===== src/rtl/pipe_reg_chain_pkg.sv =====
// Shared defaults and sizing helpers for the valid/ready register chain.
package pipe_reg_chain_pkg;

  localparam int DEF_WIDTH     = 3;
  localparam int DEF_STAGES    = 2;
  localparam int DEF_RESET_VAL = 0;

  // Bits needed to count 0..stages occupied slots.
  function automatic int count_width(input int stages);
    return $clog2(stages + 1);
  endfunction

endpackage


===== src/rtl/pipe_reg_stage.sv =====
// One data+valid slot of the chain; ready passes through when the slot is empty
// or its content is leaving this cycle.
import pipe_reg_chain_pkg::*;

module pipe_reg_stage #(
  parameter int               WIDTH     = DEF_WIDTH,
  parameter logic [WIDTH-1:0] RESET_VAL = WIDTH'(DEF_RESET_VAL)
) (
  input  logic             clk,
  input  logic             rst_n,
  input  logic             i_flush,
  input  logic             i_up_valid,
  input  logic [WIDTH-1:0] i_up_data,
  input  logic             i_dn_ready,
  output logic             o_valid,
  output logic [WIDTH-1:0] o_data,
  output logic             o_ready
);

  logic             r_valid;
  logic [WIDTH-1:0] r_data;
  logic             w_load;

  assign o_ready = !r_valid || i_dn_ready;
  // Data is frozen during flush so only the valid bits are affected.
  assign w_load  = i_up_valid && o_ready && !i_flush;
  assign o_valid = r_valid;
  assign o_data  = r_data;

  // Slot occupancy: refilled or emptied whenever the slot can move.
  always_ff @(posedge clk or negedge rst_n) begin
    if (!rst_n) begin
      r_valid <= 1'b0;
    end else if (i_flush) begin
      r_valid <= 1'b0;
    end else if (o_ready) begin
      r_valid <= i_up_valid;
    end
  end

  // Slot payload, captured only on an actual transfer.
  always_ff @(posedge clk or negedge rst_n) begin
    if (!rst_n) begin
      r_data <= RESET_VAL;
    end else if (w_load) begin
      r_data <= i_up_data;
    end
  end

endmodule


===== src/rtl/pipe_reg_chain.sv =====
// Elastic pipeline of STAGES registered slots with bubble collapse,
// synchronous flush and an occupancy counter.
import pipe_reg_chain_pkg::*;

module pipe_reg_chain #(
  parameter int               WIDTH     = DEF_WIDTH,
  parameter int               STAGES    = DEF_STAGES,
  parameter logic [WIDTH-1:0] RESET_VAL = WIDTH'(DEF_RESET_VAL)
) (
  input  logic                                clk,
  input  logic                                rst_n,
  input  logic                                in_valid,
  output logic                                in_ready,
  input  logic [WIDTH-1:0]                    in_data,
  output logic                                out_valid,
  input  logic                                out_ready,
  output logic [WIDTH-1:0]                    out_data,
  input  logic                                flush,
  output logic [count_width(STAGES)-1:0]      count
);

  localparam int CW = count_width(STAGES);

  if (STAGES < 1 || WIDTH < 1) begin : g_bad_param
    $error("pipe_reg_chain: STAGES and WIDTH must both be at least 1");
  end

  logic             w_valid   [STAGES];
  logic [WIDTH-1:0] w_data    [STAGES];
  logic             w_ready   [STAGES+1];
  logic             w_up_valid[STAGES];
  logic [WIDTH-1:0] w_up_data [STAGES];
  logic             w_in_acc;
  logic             w_out_acc;
  logic [CW-1:0]    r_count;

  assign w_ready[STAGES] = out_ready;

  for (genvar k = 0; k < STAGES; k++) begin : g_stage
    if (k == 0) begin : g_head
      assign w_up_valid[k] = in_valid;
      assign w_up_data[k]  = in_data;
    end else begin : g_body
      assign w_up_valid[k] = w_valid[k-1];
      assign w_up_data[k]  = w_data[k-1];
    end

    pipe_reg_stage #(
      .WIDTH     (WIDTH),
      .RESET_VAL (RESET_VAL)
    ) u_stage (
      .clk        (clk),
      .rst_n      (rst_n),
      .i_flush    (flush),
      .i_up_valid (w_up_valid[k]),
      .i_up_data  (w_up_data[k]),
      .i_dn_ready (w_ready[k+1]),
      .o_valid    (w_valid[k]),
      .o_data     (w_data[k]),
      .o_ready    (w_ready[k])
    );
  end

  assign in_ready  = w_ready[0] && !flush;
  assign out_valid = w_valid[STAGES-1];
  assign out_data  = w_data[STAGES-1];
  assign w_in_acc  = in_valid && in_ready;
  assign w_out_acc = out_valid && out_ready;
  assign count     = r_count;

  // Occupancy tracks the valid bits: +1 per accepted beat, -1 per delivered beat.
  always_ff @(posedge clk or negedge rst_n) begin
    if (!rst_n) begin
      r_count <= {CW{1'b0}};
    end else if (flush) begin
      r_count <= {CW{1'b0}};
    end else begin
      r_count <= r_count + CW'(w_in_acc) - CW'(w_out_acc);
    end
  end

endmodule


===== config.mk =====
export PLATFORM = asap7
export DESIGN_NAME = pipe_reg_chain
export DESIGN_NICKNAME = d
export VERILOG_FILES = /design/src/rtl/pipe_reg_chain_pkg.sv /design/src/rtl/pipe_reg_stage.sv /design/src/rtl/pipe_reg_chain.sv
export SDC_FILE = /design/constraint.sdc
export NUM_CORES = 1
export LEC_CHECK = 0
export BUFFER_PORTS_ARGS = -buffer_cell BUFx4_ASAP7_75t_R
export CORE_AREA = 1 1 5.1 5.3
export CORNER = TC
export CTS_CLUSTER_SIZE = 24
export DETAILED_ROUTE_END_ITERATION = 10
export DIE_AREA = 0 0 6.1 6.3
export HOLD_SLACK_MARGIN = 8.0
export PLACE_DENSITY = 0.87
export SLEW_MARGIN = 20
export SYNTH_ARGS = -nofsm -noshare
export SYNTH_HDL_FRONTEND = slang
export SYNTH_HIERARCHICAL = 1
export SYNTH_MINIMUM_KEEP_SIZE = 0
export SYNTH_SLANG_ARGS = --single-unit

===== constraint.sdc =====
# times in ps, capacitances in fF
create_clock -name clk -period 550 [get_ports clk]
set_input_delay 55 -clock clk [delete_from_list [all_inputs] [get_ports clk]]
set_output_delay 55 -clock clk [all_outputs]
set_load 0.5 [all_outputs]

===== asap7_excerpts/config.mk =====
# Some lines of asap7/config.mk
# A value set with ?= is a default, which the design's own settings replace.
export DONT_USE_CELLS          = *x1p*_ASAP7* *xp*_ASAP7*
export DONT_USE_CELLS          += SDF* ICG*
export IO_PLACER_H             ?= M4
export IO_PLACER_V             ?= M5
export MIN_ROUTING_LAYER       ?= M2
export MIN_CLK_ROUTING_LAYER   ?= M4
export MAX_ROUTING_LAYER       ?= M7

===== asap7_excerpts/tech.lef =====
# Some lines of asap7/lef/asap7_tech_1x_201209.lef
LAYER M1
  TYPE ROUTING ;
  DIRECTION VERTICAL ;
  PITCH 0.036 ;
  WIDTH 0.018 ;
END M1
LAYER M2
  TYPE ROUTING ;
  DIRECTION HORIZONTAL ;
  WIDTH 0.018 ;
  PITCH 0.045 0.036 ;
END M2
LAYER M3
  TYPE ROUTING ;
  DIRECTION VERTICAL ;
  PITCH 0.036 ;
  WIDTH 0.018 ;
END M3
LAYER M4
  TYPE ROUTING ;
  DIRECTION HORIZONTAL ;
  PITCH 0.048 ;
  WIDTH 0.024 ;
END M4
LAYER M5
  TYPE ROUTING ;
  DIRECTION VERTICAL ;
  PITCH 0.048 ;
  WIDTH 0.024 ;
END M5
LAYER M6
  TYPE ROUTING ;
  DIRECTION HORIZONTAL ;
  PITCH 0.064 ;
  WIDTH 0.032 ;
END M6
LAYER M7
  TYPE ROUTING ;
  DIRECTION VERTICAL ;
  PITCH 0.064 ;
  WIDTH 0.032 ;
  TYPE ROUTING ;
  DIRECTION VERTICAL ;
END M7
# Some lines of asap7/lef/asap7sc7p5t_28_R_1x_220121a.lef
SITE asap7sc7p5t
  CLASS CORE ;
  SIZE 0.054 BY 0.270 ;
END asap7sc7p5t

===== asap7_excerpts/setRC.tcl =====
# Some lines of asap7/setRC.tcl
# kohm/um and fF/um, for estimates until the routed wires are extracted.
set_layer_rc -layer M2 -resistance 4.62311E-02 -capacitance 1.84542E-01
set_layer_rc -layer M3 -resistance 3.63251E-02 -capacitance 1.53955E-01
set_layer_rc -layer M4 -resistance 2.03083E-02 -capacitance 1.89434E-01
set_layer_rc -layer M5 -resistance 1.93005E-02 -capacitance 1.71593E-01
set_layer_rc -layer M6 -resistance 1.18619E-02 -capacitance 1.76146E-01
set_layer_rc -layer M7 -resistance 1.25311E-02 -capacitance 1.47030E-01
set_wire_rc -signal -resistance 3.23151E-02 -capacitance 1.73323E-01
set_wire_rc -clock -resistance 5.13971E-02 -capacitance 1.44549E-01

===== asap7_excerpts/cells.lib =====
/* Parts of the Liberty data used for synthesis and timing (excerpt, values as in the source). It
   holds, for a selection of cell families, the type with the most instances after synthesis of run
   1. Some cells of the worst setup path after layout of run 1 are included. Delay tables are given
   for some arcs of that path, cut to the rows and columns near its slews and loads. The other
   tables are samples, cut to their first index points. All files have the units and conditions of
   the first. Everything else is left out. */
/* asap7/lib/NLDM/asap7sc7p5t_AO_RVT_TT_nldm_211120.lib.gz */
library (asap7sc7p5t_AO_RVT_TT_nldm_211120) {
  delay_model : table_lookup;
  capacitive_load_unit (1,ff);
  leakage_power_unit : "1pW";
  time_unit : "1ps";
  voltage_unit : "1V";
  nom_temperature : 25;
  nom_voltage : 0.7;
  operating_conditions (PVT_0P7V_25C) {
    process : 1;
    temperature : 25;
    voltage : 0.7;
  }
  cell (AO21x2_ASAP7_75t_R) {
    area : 0.10206;
    leakage_power () {
      value : 173.034;
    }
    pin (Y) {
      direction : output;
      function : "(A1 * A2) + (B)";
    }
    pin (A1) {
      direction : input;
      capacitance : 0.556339;
    }
    pin (A2) {
      direction : input;
      capacitance : 0.5718;
    }
    pin (B) {
      direction : input;
      capacitance : 0.572446;
    }
  }
}
/* asap7/lib/NLDM/asap7sc7p5t_INVBUF_RVT_TT_nldm_220122.lib.gz */
library (asap7sc7p5t_INVBUF_RVT_TT_nldm_211120) {
  lu_table_template (delay_template_7x7_x1) {
    variable_1 : input_net_transition;
    variable_2 : total_output_net_capacitance;
  }
  cell (BUFx4_ASAP7_75t_R) {
    area : 0.10206;
    pin (Y) {
      direction : output;
      function : "A";
      timing () {
        related_pin : "A";
        timing_sense : positive_unate;
        timing_type : combinational;
        cell_fall (delay_template_7x7_x1) {
          index_1 ("5, 10, 20");
          index_2 ("2.88, 5.76");
          values ( \
            "26.2343, 29.8807", \
            "27.8941, 31.5193", \
            "31.4725, 35.1102" \
          );
        }
      }
    }
    pin (A) {
      direction : input;
      capacitance : 0.538751;
    }
  }
  cell (INVx1_ASAP7_75t_R) {
    area : 0.04374;
    leakage_power () {
      value : 51.1588;
    }
    pin (Y) {
      direction : output;
      function : "!A";
    }
    pin (A) {
      direction : input;
      capacitance : 0.619928;
    }
  }
}
/* asap7/lib/NLDM/asap7sc7p5t_SEQ_RVT_TT_nldm_220123.lib */
library (asap7sc7p5t_SEQ_RVT_TT_nldm_220123) {
  lu_table_template (delay_template_7x7) {
    variable_1 : input_net_transition;
    variable_2 : total_output_net_capacitance;
  }
  power_lut_template (passive_power_template_7x1) {
    variable_1 : input_transition_time;
  }
  cell (DFFASRHQNx1_ASAP7_75t_R) {
    area : 0.37908;
    leakage_power () {
      value : 288.555;
    }
    pin (QN) {
      direction : output;
      function : "IQN";
      timing () {
        related_pin : "CLK";
        timing_sense : non_unate;
        timing_type : rising_edge;
        cell_fall (delay_template_7x7) {
          index_1 ("10, 20, 40");
          index_2 ("0.72, 1.44");
          values ( \
            "54.0278, 59.8579", \
            "57.3852, 63.2169", \
            "63.0432, 68.8819" \
          );
        }
      }
    }
    pin (CLK) {
      direction : input;
      capacitance : 0.462899;
      internal_power () {
        when : "(!D * !RESETN * !SETN * !QN)";
        rise_power (passive_power_template_7x1) {
          index_1 ("5, 10, 20");
          values ( \
            "0.267014, 0.264108, 0.259228" \
          );
        }
      }
    }
    pin (D) {
      direction : input;
      capacitance : 0.561679;
    }
    pin (RESETN) {
      direction : input;
      capacitance : 0.73979;
    }
    pin (SETN) {
      direction : input;
      capacitance : 1.07945;
    }
    ff (IQN,IQNN) {
      clear : "!SETN";
      clocked_on : "CLK";
      next_state : "!D";
      preset : "!RESETN";
    }
  }
}
/* asap7/lib/NLDM/asap7sc7p5t_SIMPLE_RVT_TT_nldm_211120.lib.gz */
library (asap7sc7p5t_SIMPLE_RVT_TT_nldm_211120) {
  lu_table_template (delay_template_7x7_x1) {
    variable_1 : input_net_transition;
    variable_2 : total_output_net_capacitance;
  }
  power_lut_template (power_template_7x7_x1) {
    variable_1 : input_transition_time;
    variable_2 : total_output_net_capacitance;
  }
  cell (AND2x2_ASAP7_75t_R) {
    area : 0.08748;
    pin (Y) {
      direction : output;
      function : "(A * B)";
      timing () {
        related_pin : "B";
        timing_sense : positive_unate;
        timing_type : combinational;
        cell_fall (delay_template_7x7_x1) {
          index_1 ("10, 20, 40, 80");
          index_2 ("1.44, 2.88, 5.76");
          values ( \
            "20.6979, 23.8095, 29.1045", \
            "24.3725, 27.4639, 32.7735", \
            "30.8326, 34.0313, 39.3245", \
            "39.9316, 43.3393, 48.9381" \
          );
        }
      }
    }
    pin (A) {
      direction : input;
      capacitance : 0.483326;
    }
    pin (B) {
      direction : input;
      capacitance : 0.526322;
    }
  }
  cell (AND4x1_ASAP7_75t_R) {
    area : 0.10206;
    leakage_power () {
      value : 92.1278;
    }
    pin (Y) {
      direction : output;
      function : "(A * B * C * D)";
      internal_power () {
        related_pin : "D";
        rise_power (power_template_7x7_x1) {
          index_1 ("5, 10");
          index_2 ("0.72, 1.44, 2.88");
          values ( \
            "0.0956356, 0.0990217, 0.103446", \
            "0.0926141, 0.0959057, 0.100256" \
          );
        }
      }
    }
    pin (A) {
      direction : input;
      capacitance : 0.59462;
    }
    pin (B) {
      direction : input;
      capacitance : 0.552521;
    }
    pin (C) {
      direction : input;
      capacitance : 0.549304;
    }
    pin (D) {
      direction : input;
      capacitance : 0.567779;
    }
  }
  cell (OR2x2_ASAP7_75t_R) {
    area : 0.08748;
    pin (Y) {
      direction : output;
      function : "(A) + (B)";
      timing () {
        related_pin : "A";
        timing_sense : positive_unate;
        timing_type : combinational;
        cell_fall (delay_template_7x7_x1) {
          index_1 ("20, 40");
          index_2 ("2.88, 5.76, 11.52, 23.04");
          values ( \
            "30.695, 36.3814, 46.4346, 65.4767", \
            "35.3714, 41.1203, 51.1075, 70.1353" \
          );
        }
      }
      timing () {
        related_pin : "B";
        timing_sense : positive_unate;
        timing_type : combinational;
        cell_fall (delay_template_7x7_x1) {
          index_1 ("10, 20, 40");
          index_2 ("5.76, 11.52, 23.04");
          values ( \
            "33.2169, 43.2571, 62.3079", \
            "36.4453, 46.491, 65.5452", \
            "42.4701, 52.54, 71.5134" \
          );
        }
      }
    }
    pin (A) {
      direction : input;
      capacitance : 0.506717;
    }
    pin (B) {
      direction : input;
      capacitance : 0.520764;
    }
  }
}

# == Use of the excerpt's cells after synthesis of run 1 ==
# synth_cells_by_type
lib_cell,n,area_um2
INVx1,13,0.569
DFFASRHQNx1,10,3.791
AND4x1,6,0.612
AO21x2,6,0.612
AND2x2,2,0.175
OR2x2,2,0.175
other types (12),20,2.581
all cells,59,8.515

# == Worst setup path after layout of run 1, arc by arc ==
# Extracted parasitics: loads include the wires, and delays are computed at the effective capacitance, not at the whole load.
# layout_launch
path_kind,reg-to-output
launch_clock_arrival_ps,38.7
# layout_path_arcs
lib_cell,arc,edges,input_wire_delay_ps,input_slew_ps,load_cap_fF,arc_delay_ps,out_arrival_ps
DFFASRHQNx1,CLK to QN,rise to fall,0.0,19.3,1.30,61.8,100.6
OR2x2,A to Y,fall to fall,0.1,26.3,6.04,38.1,138.8
OR2x2,B to Y,fall to fall,0.5,27.3,8.00,42.0,181.3
AND2x2,B to Y,fall to fall,1.2,35.2,0.68,27.6,210.0
BUFx4,A to Y,fall to fall,0.1,8.1,0.64,24.4,234.5
# layout_path_end
arrival_time_ps,234.6
required_ps,495.0
path_slack_ps,260.4

==> metrics.md, run 1 <==
| Metric | Value |
|---|---|
| Status | completed |
| Worst IR drop on VDD | 1.43 mV |
| Fmax | between 3000 and 4000 MHz |
| Worst skew pair latency | slightly below 40 ps |
| Chip height | roughly 6.3 microns |
| Synth Warn # | 34 |
| Final WL | about 130 microns |
| Clk buf depth | 2 |
| RSZ-0062 raised after global routing | no |
| Row count | 15 |
| Buffers & Inverters on Critical Path | 1 |
| Total Nets Final | 91 |
| DRT Pass-1 Iters | 2 |
| Initial DRC Count | 3 |
| R2R Setup Slk | approximately 290 ps |
| WP data required | approximately 500 ps |
| Dpl cells | ~110 |
| Hold Vio Cnt, Final | 0 |
| Maxcap violations | 0 |
| Synth Instances | between 50 and 60 |
| Place WS | between 200 and 300 ps |
| Worst path max stage delay | 62 ps |
| Top-count cell post-synth | INVx1 |
| Critical path's slowest cell | DFFASRHQNx1 |
| Simple-gate share of the synthesized area | 0.257 |
| P_leak | roughly 0.0076 uW |
| PnR worst setup slack | around 260 ps |
| Chip width | 6.10 microns |
| Residual DRC | 0 |
| Initial core utilization | 0.519 |
| Final Non-Filler Cells | roughly 110 |
| GRT Residual Overflow | 0 |
| Number of global-route vias before repair | between 500 and 600 |
| Ys flop type | DFFASRHQNx1 |
| Area fraction of the dominant cell type after synthesis | 0.445 |
| Setup Fix Bufs, Post-CTS | 0 |
| Register area share after synthesis | 0.445 |
| Routed WL per cell | 1.13 microns |
| Crit path max-delay family | simple AND/OR/NAND/NOR gates |
| Syn_area_per_cell | about 0.14 sq um |
| Setup-failing EPs final | 0 |
| Die area | a little under 40 sq um |
| First-pass GRT wire length | around 220 microns |
| Tmin final | slightly below 300 ps |
| Synth area leaders | DFFASRHQNx1, AND4x1, AO21x2 |
| Main combinational cell family by area after synthesis | simple AND/OR/NAND/NOR gates |
| Startpoint type of the worst setup path | register |
| Area growth syn-to-layout | 31.8% |
| Post-route cell area | ~11 sq um |
| Largest net degree at the start of global routing | 11 |
| Cell area after synthesis | 8.52 sq um |
| Cts hold-fix bufs | 0 |
| Critical-path cell list | OR2x2 -> OR2x2 -> AND2x2 -> BUFx4 |
| CTS tree | done |
| Synthesized flop and latch total | 10 |
| Synth cell types | 18 |
| Tcrit/Tclk final | 0.527 |
| PortBufs | 14 |
| Hold WC Path Type | in2async |
| Adder-cell share of the synthesized area | 0 |
| Compound-cell area share of the yosys netlist | 0.127 |
| Final Max Tran Viols | 0 |
| CTS resizes | 0 |
| GRT Util Overall | 0.0454 |
| Hpwl dp | between 100 and 150 microns |
| Post-route ant nets | 0 |
| M4 WL | roughly 13 microns |
| Worst Max-Slew Pin Slew | approximately 54 ps |
| CP Class | reg2out |
| Worst slew margin | 0.831 |
| PwrDens | between 5000 and 6000 nW/um^2 |
| Via count | ~540 |
| # clock sinks | 10 |
| CP max FO | 7 |
| DR WL M3 | approximately 65 microns |
| Final setup TNS | 0 ps |
| H-tree levels | 1 |
| R2r endpoint | count[0] |
| Most used cell, CP | OR2x2 |
| Core ar. | 16.4 sq um |
| Routed M2 length | 40 microns |
| Synth async-reset ratio | 1.00 |
| Final Wtd Congestion | approximately 0.47 |
| Antenna fix cells | 0 |
| Worst clock skew | 2.54 ps |
| Worst Reg-to-Reg Cells | 6 |
| Clock transition at path regs | ~20 ps |
| CTS root buf | BUFx2 |
| Crit. End Element | primary output |
| Via density per instance | approximately 4.8 |
| Largest area contributor in the netlist | DFFASRHQNx1 |
| Share of layout cells above drive strength 1 | 0.427 |
| Commonest cells in the netlist | INVx1, DFFASRHQNx1, AND4x1, AO21x2 |
| CP arrival | between 200 and 250 ps |
| FF-to-FF Start | g_stage[1].u_stage/o_valid |
| DR top layer | M5 |
| # IOs | 15 |
| CTS Buf Count | 3 |
| Placed instance area | 10.8 sq um |
| Xor/xnor cell area share of the yosys netlist | 0.0411 |
## state kept, by name (all words and copies together) (netlist names)
name and cells:
count 2, g_stage.u_stage/o_data 6, g_stage.u_stage/o_valid 2
## logic make-up after synthesis
kind of cell           Yosys count
AND/OR/NAND/NOR                 17
buffers and inverters           17
AO/OA/AOI/OAI                   10
flip-flops                      10
other                            3
XOR/XNOR                         2
## final cells by class
class / instances / area, sq um
Timing Repair Buffer: 14 / 1.43
Multi-Input combinational cell: 29 / 3.62
Tap cell: 30 / 0.875
Fill cell: 95 / 5.18
Sequential cell: 10 / 3.79
Inverter: 15 / 0.685
Tie cell: 10 / 0.437
Clock buffer: 4 / 0.394
## power breakdown
part	internal [uW]	leakage [uW]	switching (uW)
clock	11.6	0.000443	7.33
combinational	9.05	0.00556	6.92
sequential	20.0	0.00162	1.51
total	40.6	0.00763	15.8
## cell usage in the layout, fill, tap and decap left out, types with 3 or more instances in the layout
cell type and instances:
BUFx4 14, INVx1 13, DFFASRHQNx1 10, TIEHIx1 10, AND4x1 6, AO21x2 6
AOI21x1 3, BUFx2 3
## stage by stage
step	hold slack, ps	total power [uW]	util
2_1_floorplan	33.8	31.4	-
3_3_place_gp	58.1	37.6	0.660
3_5_place_dp	58.3	37.9	0.660
4_1_cts	11.9	56.9	0.684
5_1_grt	10.3	58.4	0.684
6_report	12.3	56.4	0.684
## worst max path at each step
stage / startpoint / to / slack, ps / cells past startpoint
2_1_floorplan: g_stage[1].u_stage/o_valid / count[0] / 299 / 8
3_3_place_gp: out_ready / count[1] / 282 / 7
3_5_place_dp: out_ready / count[1] / 278 / 7
4_1_cts: g_stage[1].u_stage/o_valid / in_ready / 260 / 4
5_1_grt: g_stage[1].u_stage/o_valid / in_ready / 255 / 4
6_report: g_stage[1].u_stage/o_valid / in_ready / 260 / 4
## layer usage
metal  track usage  vias up
M1               -      213
M2          0.0774      298
M3          0.0928       25
M4          0.0218        7
M5          0.0305        0
M6               0        0
M7               0        -
Note: power is estimated with default switching activity, not from simulation.
==> run 2, diff against run 1 <==
- CORE_AREA: 1 1 5.1 5.3 -> unset
- CORE_MARGIN: unset -> 1
- CORE_UTILIZATION: unset -> 52
- DIE_AREA: 0 0 6.1 6.3 -> unset
- clock period: 550 -> 300 ps (I/O delays scaled with it)
==> run 2 against run 1 <==
Compared with the run above:
- setup slack got worse by 230 ps
- wire length increased by 12%
- critical endpoint unchanged
- die area decreased by 4.9%
- sequential power increased by 84%
- largest cell class unchanged
==> metrics.md, run 2 (synthesis results as in run 1) <==
| Metric | Value |
|---|---|
| Status | completed |
| Post-route ant nets | 0 (unchanged) |
| # clock sinks | 10 (unchanged) |
| # IOs | 15 (unchanged) |
| Worst clock skew | 2.84 ps (+0.299 ps) |
| Die area | 36.6 sq um (-4.9%) |
| Post-layout util | 0.749 (+0.0646) |
| M2 usage | 0.0995 (+0.0221) |
| Worst skew pair latency | 40 ps (about the same) |
| Fin Hold WS | 9.87 ps (-2.41 ps) |
| Number of global-route vias before repair | 573 (-1.0%) |
| Antenna fix cells | 0 (unchanged) |
| Crit. End Element | primary output |
| Worst IR drop on VDD | 2.53 mV (+77%) |
| Initial core utilization | 0.564 (+0.0446) |
| FF-to-FF Start | g_stage[1].u_stage/o_valid |
| PortBufs | 14 (unchanged) |
| Number of flip-flops in the largest register | 6 (unchanged) |
| First-pass GRT wire length | 246 microns (+13%) |
| CTS resizes | 0 (unchanged) |
| Hold WC Path Type | in2reg |
| Largest net degree at the start of global routing | 11 (unchanged) |
| PwrDens | 9250 nW/um^2 (+84%) |
| Area growth syn-to-layout | 32.9% |
| GRT Util Overall | 0.0552 (+0.00982) |
| GR peak layer | M3 |
| Chip height | 6.05 microns (-4.0%) |
| Most frequent cells in the layout | BUFx4, INVx1, DFFASRHQNx1, TIEHIx1 |
| Core ar. | 15.1 sq um (-7.9%) |
| Clk buf depth | 2 (unchanged) |
| WP data required | 270 ps (-225 ps) |
| Chip width | 6.05 microns (-0.89%) |
| Worst Max-Slew Pin Slew | 54.8 ps (+0.788 ps) |
| P_leak | 0.00777 uW (+1.8%) |
| CTS root buf | BUFx2 |
| Setup Fix Bufs, Post-CTS | 0 (unchanged) |
| H-tree levels | 1 (unchanged) |
| GR Layer Usage M4 | 0.0179 (-0.00389) |
| Final setup TNS | 0 ps (unchanged) |
| Worst slew margin | 0.829 (-0.00246) |
| Hpwl dp | 113 microns (+6.9%) |
| Final Max Tran Viols | 0 (unchanged) |
| Row count | 14 (-1) |
| Final WL | 141 microns (+12%) |
| Via density per instance | 5.13 (+5.7%) |
| Tcrit/Tclk final | 0.882 |
| Hold Crit Start | flush |
| DRT Pass-1 Iters | 1 (-1) |
| M3 Track Usage GR | 0.116 (+0.0233) |
| Residual DRC | 0 (unchanged) |
| Maxcap violations | 0 (unchanged) |
| Startpoint type of the worst setup path | register |
| CP Class | reg2out |
| RSZ-0062 raised after global routing | no |
| Commonest non-fill, non-tap cell in the layout | BUFx4 |
| Multi-input gate area | 3.62 sq um (unchanged) |
| CP max FO | 7 (unchanged) |
| CP arrival | 235 ps (about the same) |
| CTS Buf Count | 3 (unchanged) |
| Via count | 574 (+5.7%) |
| Initial DRC Count | 0 (-3) |
| Clock transition at path regs | 21 ps (about the same) |
| Routed WL per cell | 1.26 microns (+12%) |
| Hold Vio Cnt, Final | 0 (unchanged) |
| Tmin final | roughly 260 ps |
| Seq. cell area | 3.79 sq um (unchanged) |
| DR WL M3 | 71 microns (+9.2%) |
| Total Nets Final | 93 (+2.2%) |
| GRT Residual Overflow | 0 (unchanged) |
| CP startpoint | g_stage[1].u_stage/o_valid |
| Setup-failing EPs final | 0 (unchanged) |
| Share of layout cells above drive strength 1 | 0.440 (+0.0136) |
| CTS tree | done |
| Routed M2 length | 48 microns (+20%) |
| Filler Cells Inserted | 96 (+1.1%) |
| M4 WL | 14 microns (+7.7%) |
| Cts hold-fix bufs | 2 (+2) |
| Final Wtd Congestion | 0.467 (-1.4%) |
| Fmax | ~3800 MHz |
==> run 2: cell count changes in the layout (fill, tap and decap cells not counted) <==
cell	before	now
BUFx2	3	5
==> run 2: layout make-up <==
| type | instances | area share |
|---|---|---|
| clock buffer | 4 | 0.0348 |
| tap | 28 | 0.0722 |
| tie | 10 | 0.0387 |
| timing repair buffer | 16 | 0.139 |
| multi-input combinational | 29 | 0.320 |
| sequential | 10 | 0.335 |
| inverter | 15 | 0.0606 |
==> run 2: path summary, 6_finish.rpt <==
path,slack [ps],to,cells after the start
max,35,in_ready,4
min,10,g_stage[1].u_stage/o_valid,2
max reg2reg,43,count[0],6
min reg2reg,73,g_stage[1].u_stage/o_data[2],2
max in group asynchronous,260,g_stage[0].u_stage/o_valid,3
min in group asynchronous,24,g_stage[0].u_stage/o_data[2],3
==> run 2: where the power goes <==
part           leakage (uW)  internal [uW]  switching (uW)
Combinational       0.00570           16.9            12.9
Sequential          0.00162           36.6            2.90
Clock              0.000443           21.3            14.0
Total               0.00777           74.8            29.8
==> run 2: metrics by stage <==
| step | area [sq um] | setup WS (ps) | cells | total power (uW) |
|---|---|---|---|---|
| after detailed placement | 10.8 | 46.6 | 106 | 69.8 |
| final | 11.3 | 35.3 | 112 | 105 |
| after CTS | 11.3 | 36.1 | 112 | 105 |
| after global routing | 11.3 | 29.9 | 112 | 108 |
| after floorplan | 8.82 | 49.3 | 66 | 57.6 |
| after global placement | 10.8 | 51.3 | 106 | 69.1 |
==> run 2: layer usage <==
metal  share of wire  vias to the layer above
M1                 -                      218
M2              0.34                      329
M3              0.50                       23
M4             0.099                        4
M5             0.043                        0
M6                 0                        0
M7                 0                        -
==> run 2: worst max-delay path: stages, from the launching register on <==
cell and delay, ps:
DFFASRHQNx1 62, OR2x2 38, OR2x2 43, AND2x2 27, BUFx4 24
==> run 3, diff against run 2 <==
- REMOVE_ABC_BUFFERS: unset -> 1
==> run 3 against run 2 <==
Compared with the run above:
- sequential share of layout area grew 0.53 points
- first-iteration DRC count grew 1
- setup slack gained 0.21 ps
- register-to-register slack gained 3 ps
- flip-flop and latch count is the same
- highest routed layer unchanged
- final cell count shrank 0.89%
- utilization shrank 1.2 points
- fmax is essentially flat
- clock power shrank 36%
- sequential power is essentially flat
- wire length shrank 4.3%
==> metrics.md, run 3 (synthesis results as in run 1) <==
| Metric | Value |
|---|---|
| GRT Util Overall | 0.0542 (-0.00103) |
| CTS Buf Count | 3 (unchanged) |
| Largest net degree at the start of global routing | 11 (unchanged) |
| Final Non-Filler Cells | 111 (-0.89%) |
| Total Nets Final | 93 (unchanged) |
| Hold WC Path Type | in2reg |
| Maxcap violations | 0 (unchanged) |
| Area growth syn-to-layout | 30.8% |
| Final WL | 135 microns (-4.3%) |
| Chip width | 6.05 microns (unchanged) |
| Hold Vio Cnt, Final | 0 (unchanged) |
| Number of global-route vias before repair | 584 (+1.9%) |
| GRT Residual Overflow | 0 (unchanged) |
| Worst skew pair latency | 39 ps (about the same) |
| Crit. End Element | primary output |
| Routed WL per cell | 1.22 microns (-3.4%) |
| Startpoint type of the worst setup path | register |
| Worst Max-Slew Pin Slew | 55.1 ps (+0.263 ps) |
| Fmax | 3780 MHz (about the same) |
| CP max FO | 7 (unchanged) |
| CP arrival | 235 ps (about the same) |
| Initial DRC Count | 1 (+1) |
| WP data required | 270 ps (about the same) |
| Final Max Tran Viols | 0 (unchanged) |
| Worst slew margin | 0.828 (about the same) |
| CP Class | reg2out |
| Via count | 551 (-4.0%) |
| CTS tree | done |
| DR top layer | M5 |
| Commonest non-fill, non-tap cell in the layout | BUFx4 |
| CTS root buf | BUFx2 |
| PortBufs | 14 (unchanged) |
| Core ar. | 15.1 sq um (unchanged) |
| Tmin final | 265 ps (-0.206 ps) |
| Routed M2 length | 44 microns (-8.3%) |
| Number of flip-flops in the largest register | 6 (unchanged) |
| PwrDens | 8250 nW/um^2 (-11%) |
| # IOs | 15 (unchanged) |
| CTS resizes | 0 (unchanged) |
| Initial core utilization | 0.564 (unchanged) |
| Via density per instance | 4.96 (-3.1%) |
| Die area | 36.6 sq um (unchanged) |
| Status | completed |
| Clk buf depth | 2 (unchanged) |
| H-tree levels | 1 (unchanged) |
| M4 WL | 13 microns (-7.1%) |
| Dpl cells | 106 (unchanged) |
| Residual DRC | 0 (unchanged) |
| First-pass GRT wire length | 234 microns (-4.9%) |
| Row count | 14 (unchanged) |
| Final setup TNS | 0 ps (unchanged) |
| Post-route ant nets | 0 (unchanged) |
| DRT Pass-1 Iters | 2 (+1) |
| Chip height | 6.05 microns (unchanged) |
| # clock sinks | 10 (unchanged) |
| Share of layout cells above drive strength 1 | 0.434 (-0.00674) |
| Tcrit/Tclk final | 0.882 (about the same) |
| Worst clock skew | 2.64 ps (-0.208 ps) |
| Setup-failing EPs final | 0 (unchanged) |
| P_leak | 0.00753 uW (-3.1%) |
| Worst IR drop on VDD | 2.32 mV (-8.2%) |
| Clock transition at path regs | 18 ps (-3 ps) |
| DR WL M3 | 69 microns (-2.8%) |
| Most frequent cells in the layout | BUFx4, INVx1, DFFASRHQNx1, TIEHIx1 |
| Hpwl dp | 109 microns (-3.6%) |
| Final Wtd Congestion | 0.469 (+0.51%) |
| Antenna fix cells | 0 (unchanged) |
| RSZ-0062 raised after global routing | no |
## run 3: changes by cell type in the layout (fill, tap and decap cells not counted), sizes merged
cell,change
BUF,-1
## run 3: critical path, cell delays in order, from the launching register on
cell and delay (ps):
DFFASRHQNx1 61, OR2x2 38, OR2x2 43, AND2x2 28, BUFx4 24
## run 3: area by class of cell
class	instances	area, sq um
Timing Repair Buffer	16	1.57
Sequential cell	10	3.79
Clock buffer	3	0.219
Inverter	15	0.685
Tap cell	28	0.816
Multi-Input combinational cell	29	3.62
Fill cell	87	3.97
Tie cell	10	0.437
## run 3: final timing paths
kind	start	to	slack, ps	cells past startpoint
min	flush	g_stage[0].u_stage/o_valid	11	2
min reg2reg	g_stage[1].u_stage/o_data[1]	g_stage[1].u_stage/o_data[1]	73	2
min in group asynchronous	rst_n	g_stage[0].u_stage/o_valid	24	3
max	g_stage[1].u_stage/o_valid	in_ready	35	4
max in group asynchronous	rst_n	g_stage[1].u_stage/o_data[2]	259	3
max reg2reg	g_stage[1].u_stage/o_valid	count[0]	46	6
## run 3: report_power, final
group,switching (uW),internal (uW)
sequential,2.85,36.6
clock,12.4,10.3
combinational,12.8,16.9
## run 3: timing repair
action,4_1_cts,5_1_grt
setup buffers,0,0
hold buffers,2,0
hold endpoints to repair,10,0
## run 3: stage by stage
stage | worst slack, ps | util | power [uW] | hold slack, ps | area, sq um
2_1_floorplan | 58.1 | - | 57.0 | 8.84 | 8.53
3_3_place_gp | 51.1 | 0.713 | 69.1 | 33.4 | 10.8
3_5_place_dp | 44.8 | 0.713 | 69.7 | 33.5 | 10.8
4_1_cts | 35.9 | 0.737 | 92.4 | 10.2 | 11.1
5_1_grt | 26.5 | 0.737 | 95.6 | 10.5 | 11.1
6_report | 35.5 | 0.737 | 91.8 | 10.6 | 11.1
## run 3: metal layers
metal / GRT usage / up-vias
M1: - / 217
M2: 0.0942 / 295
M3: 0.113 / 31
M4: 0.0155 / 8
M5: 0.0429 / 0
M6: 0 / 0
M7: 0 / -
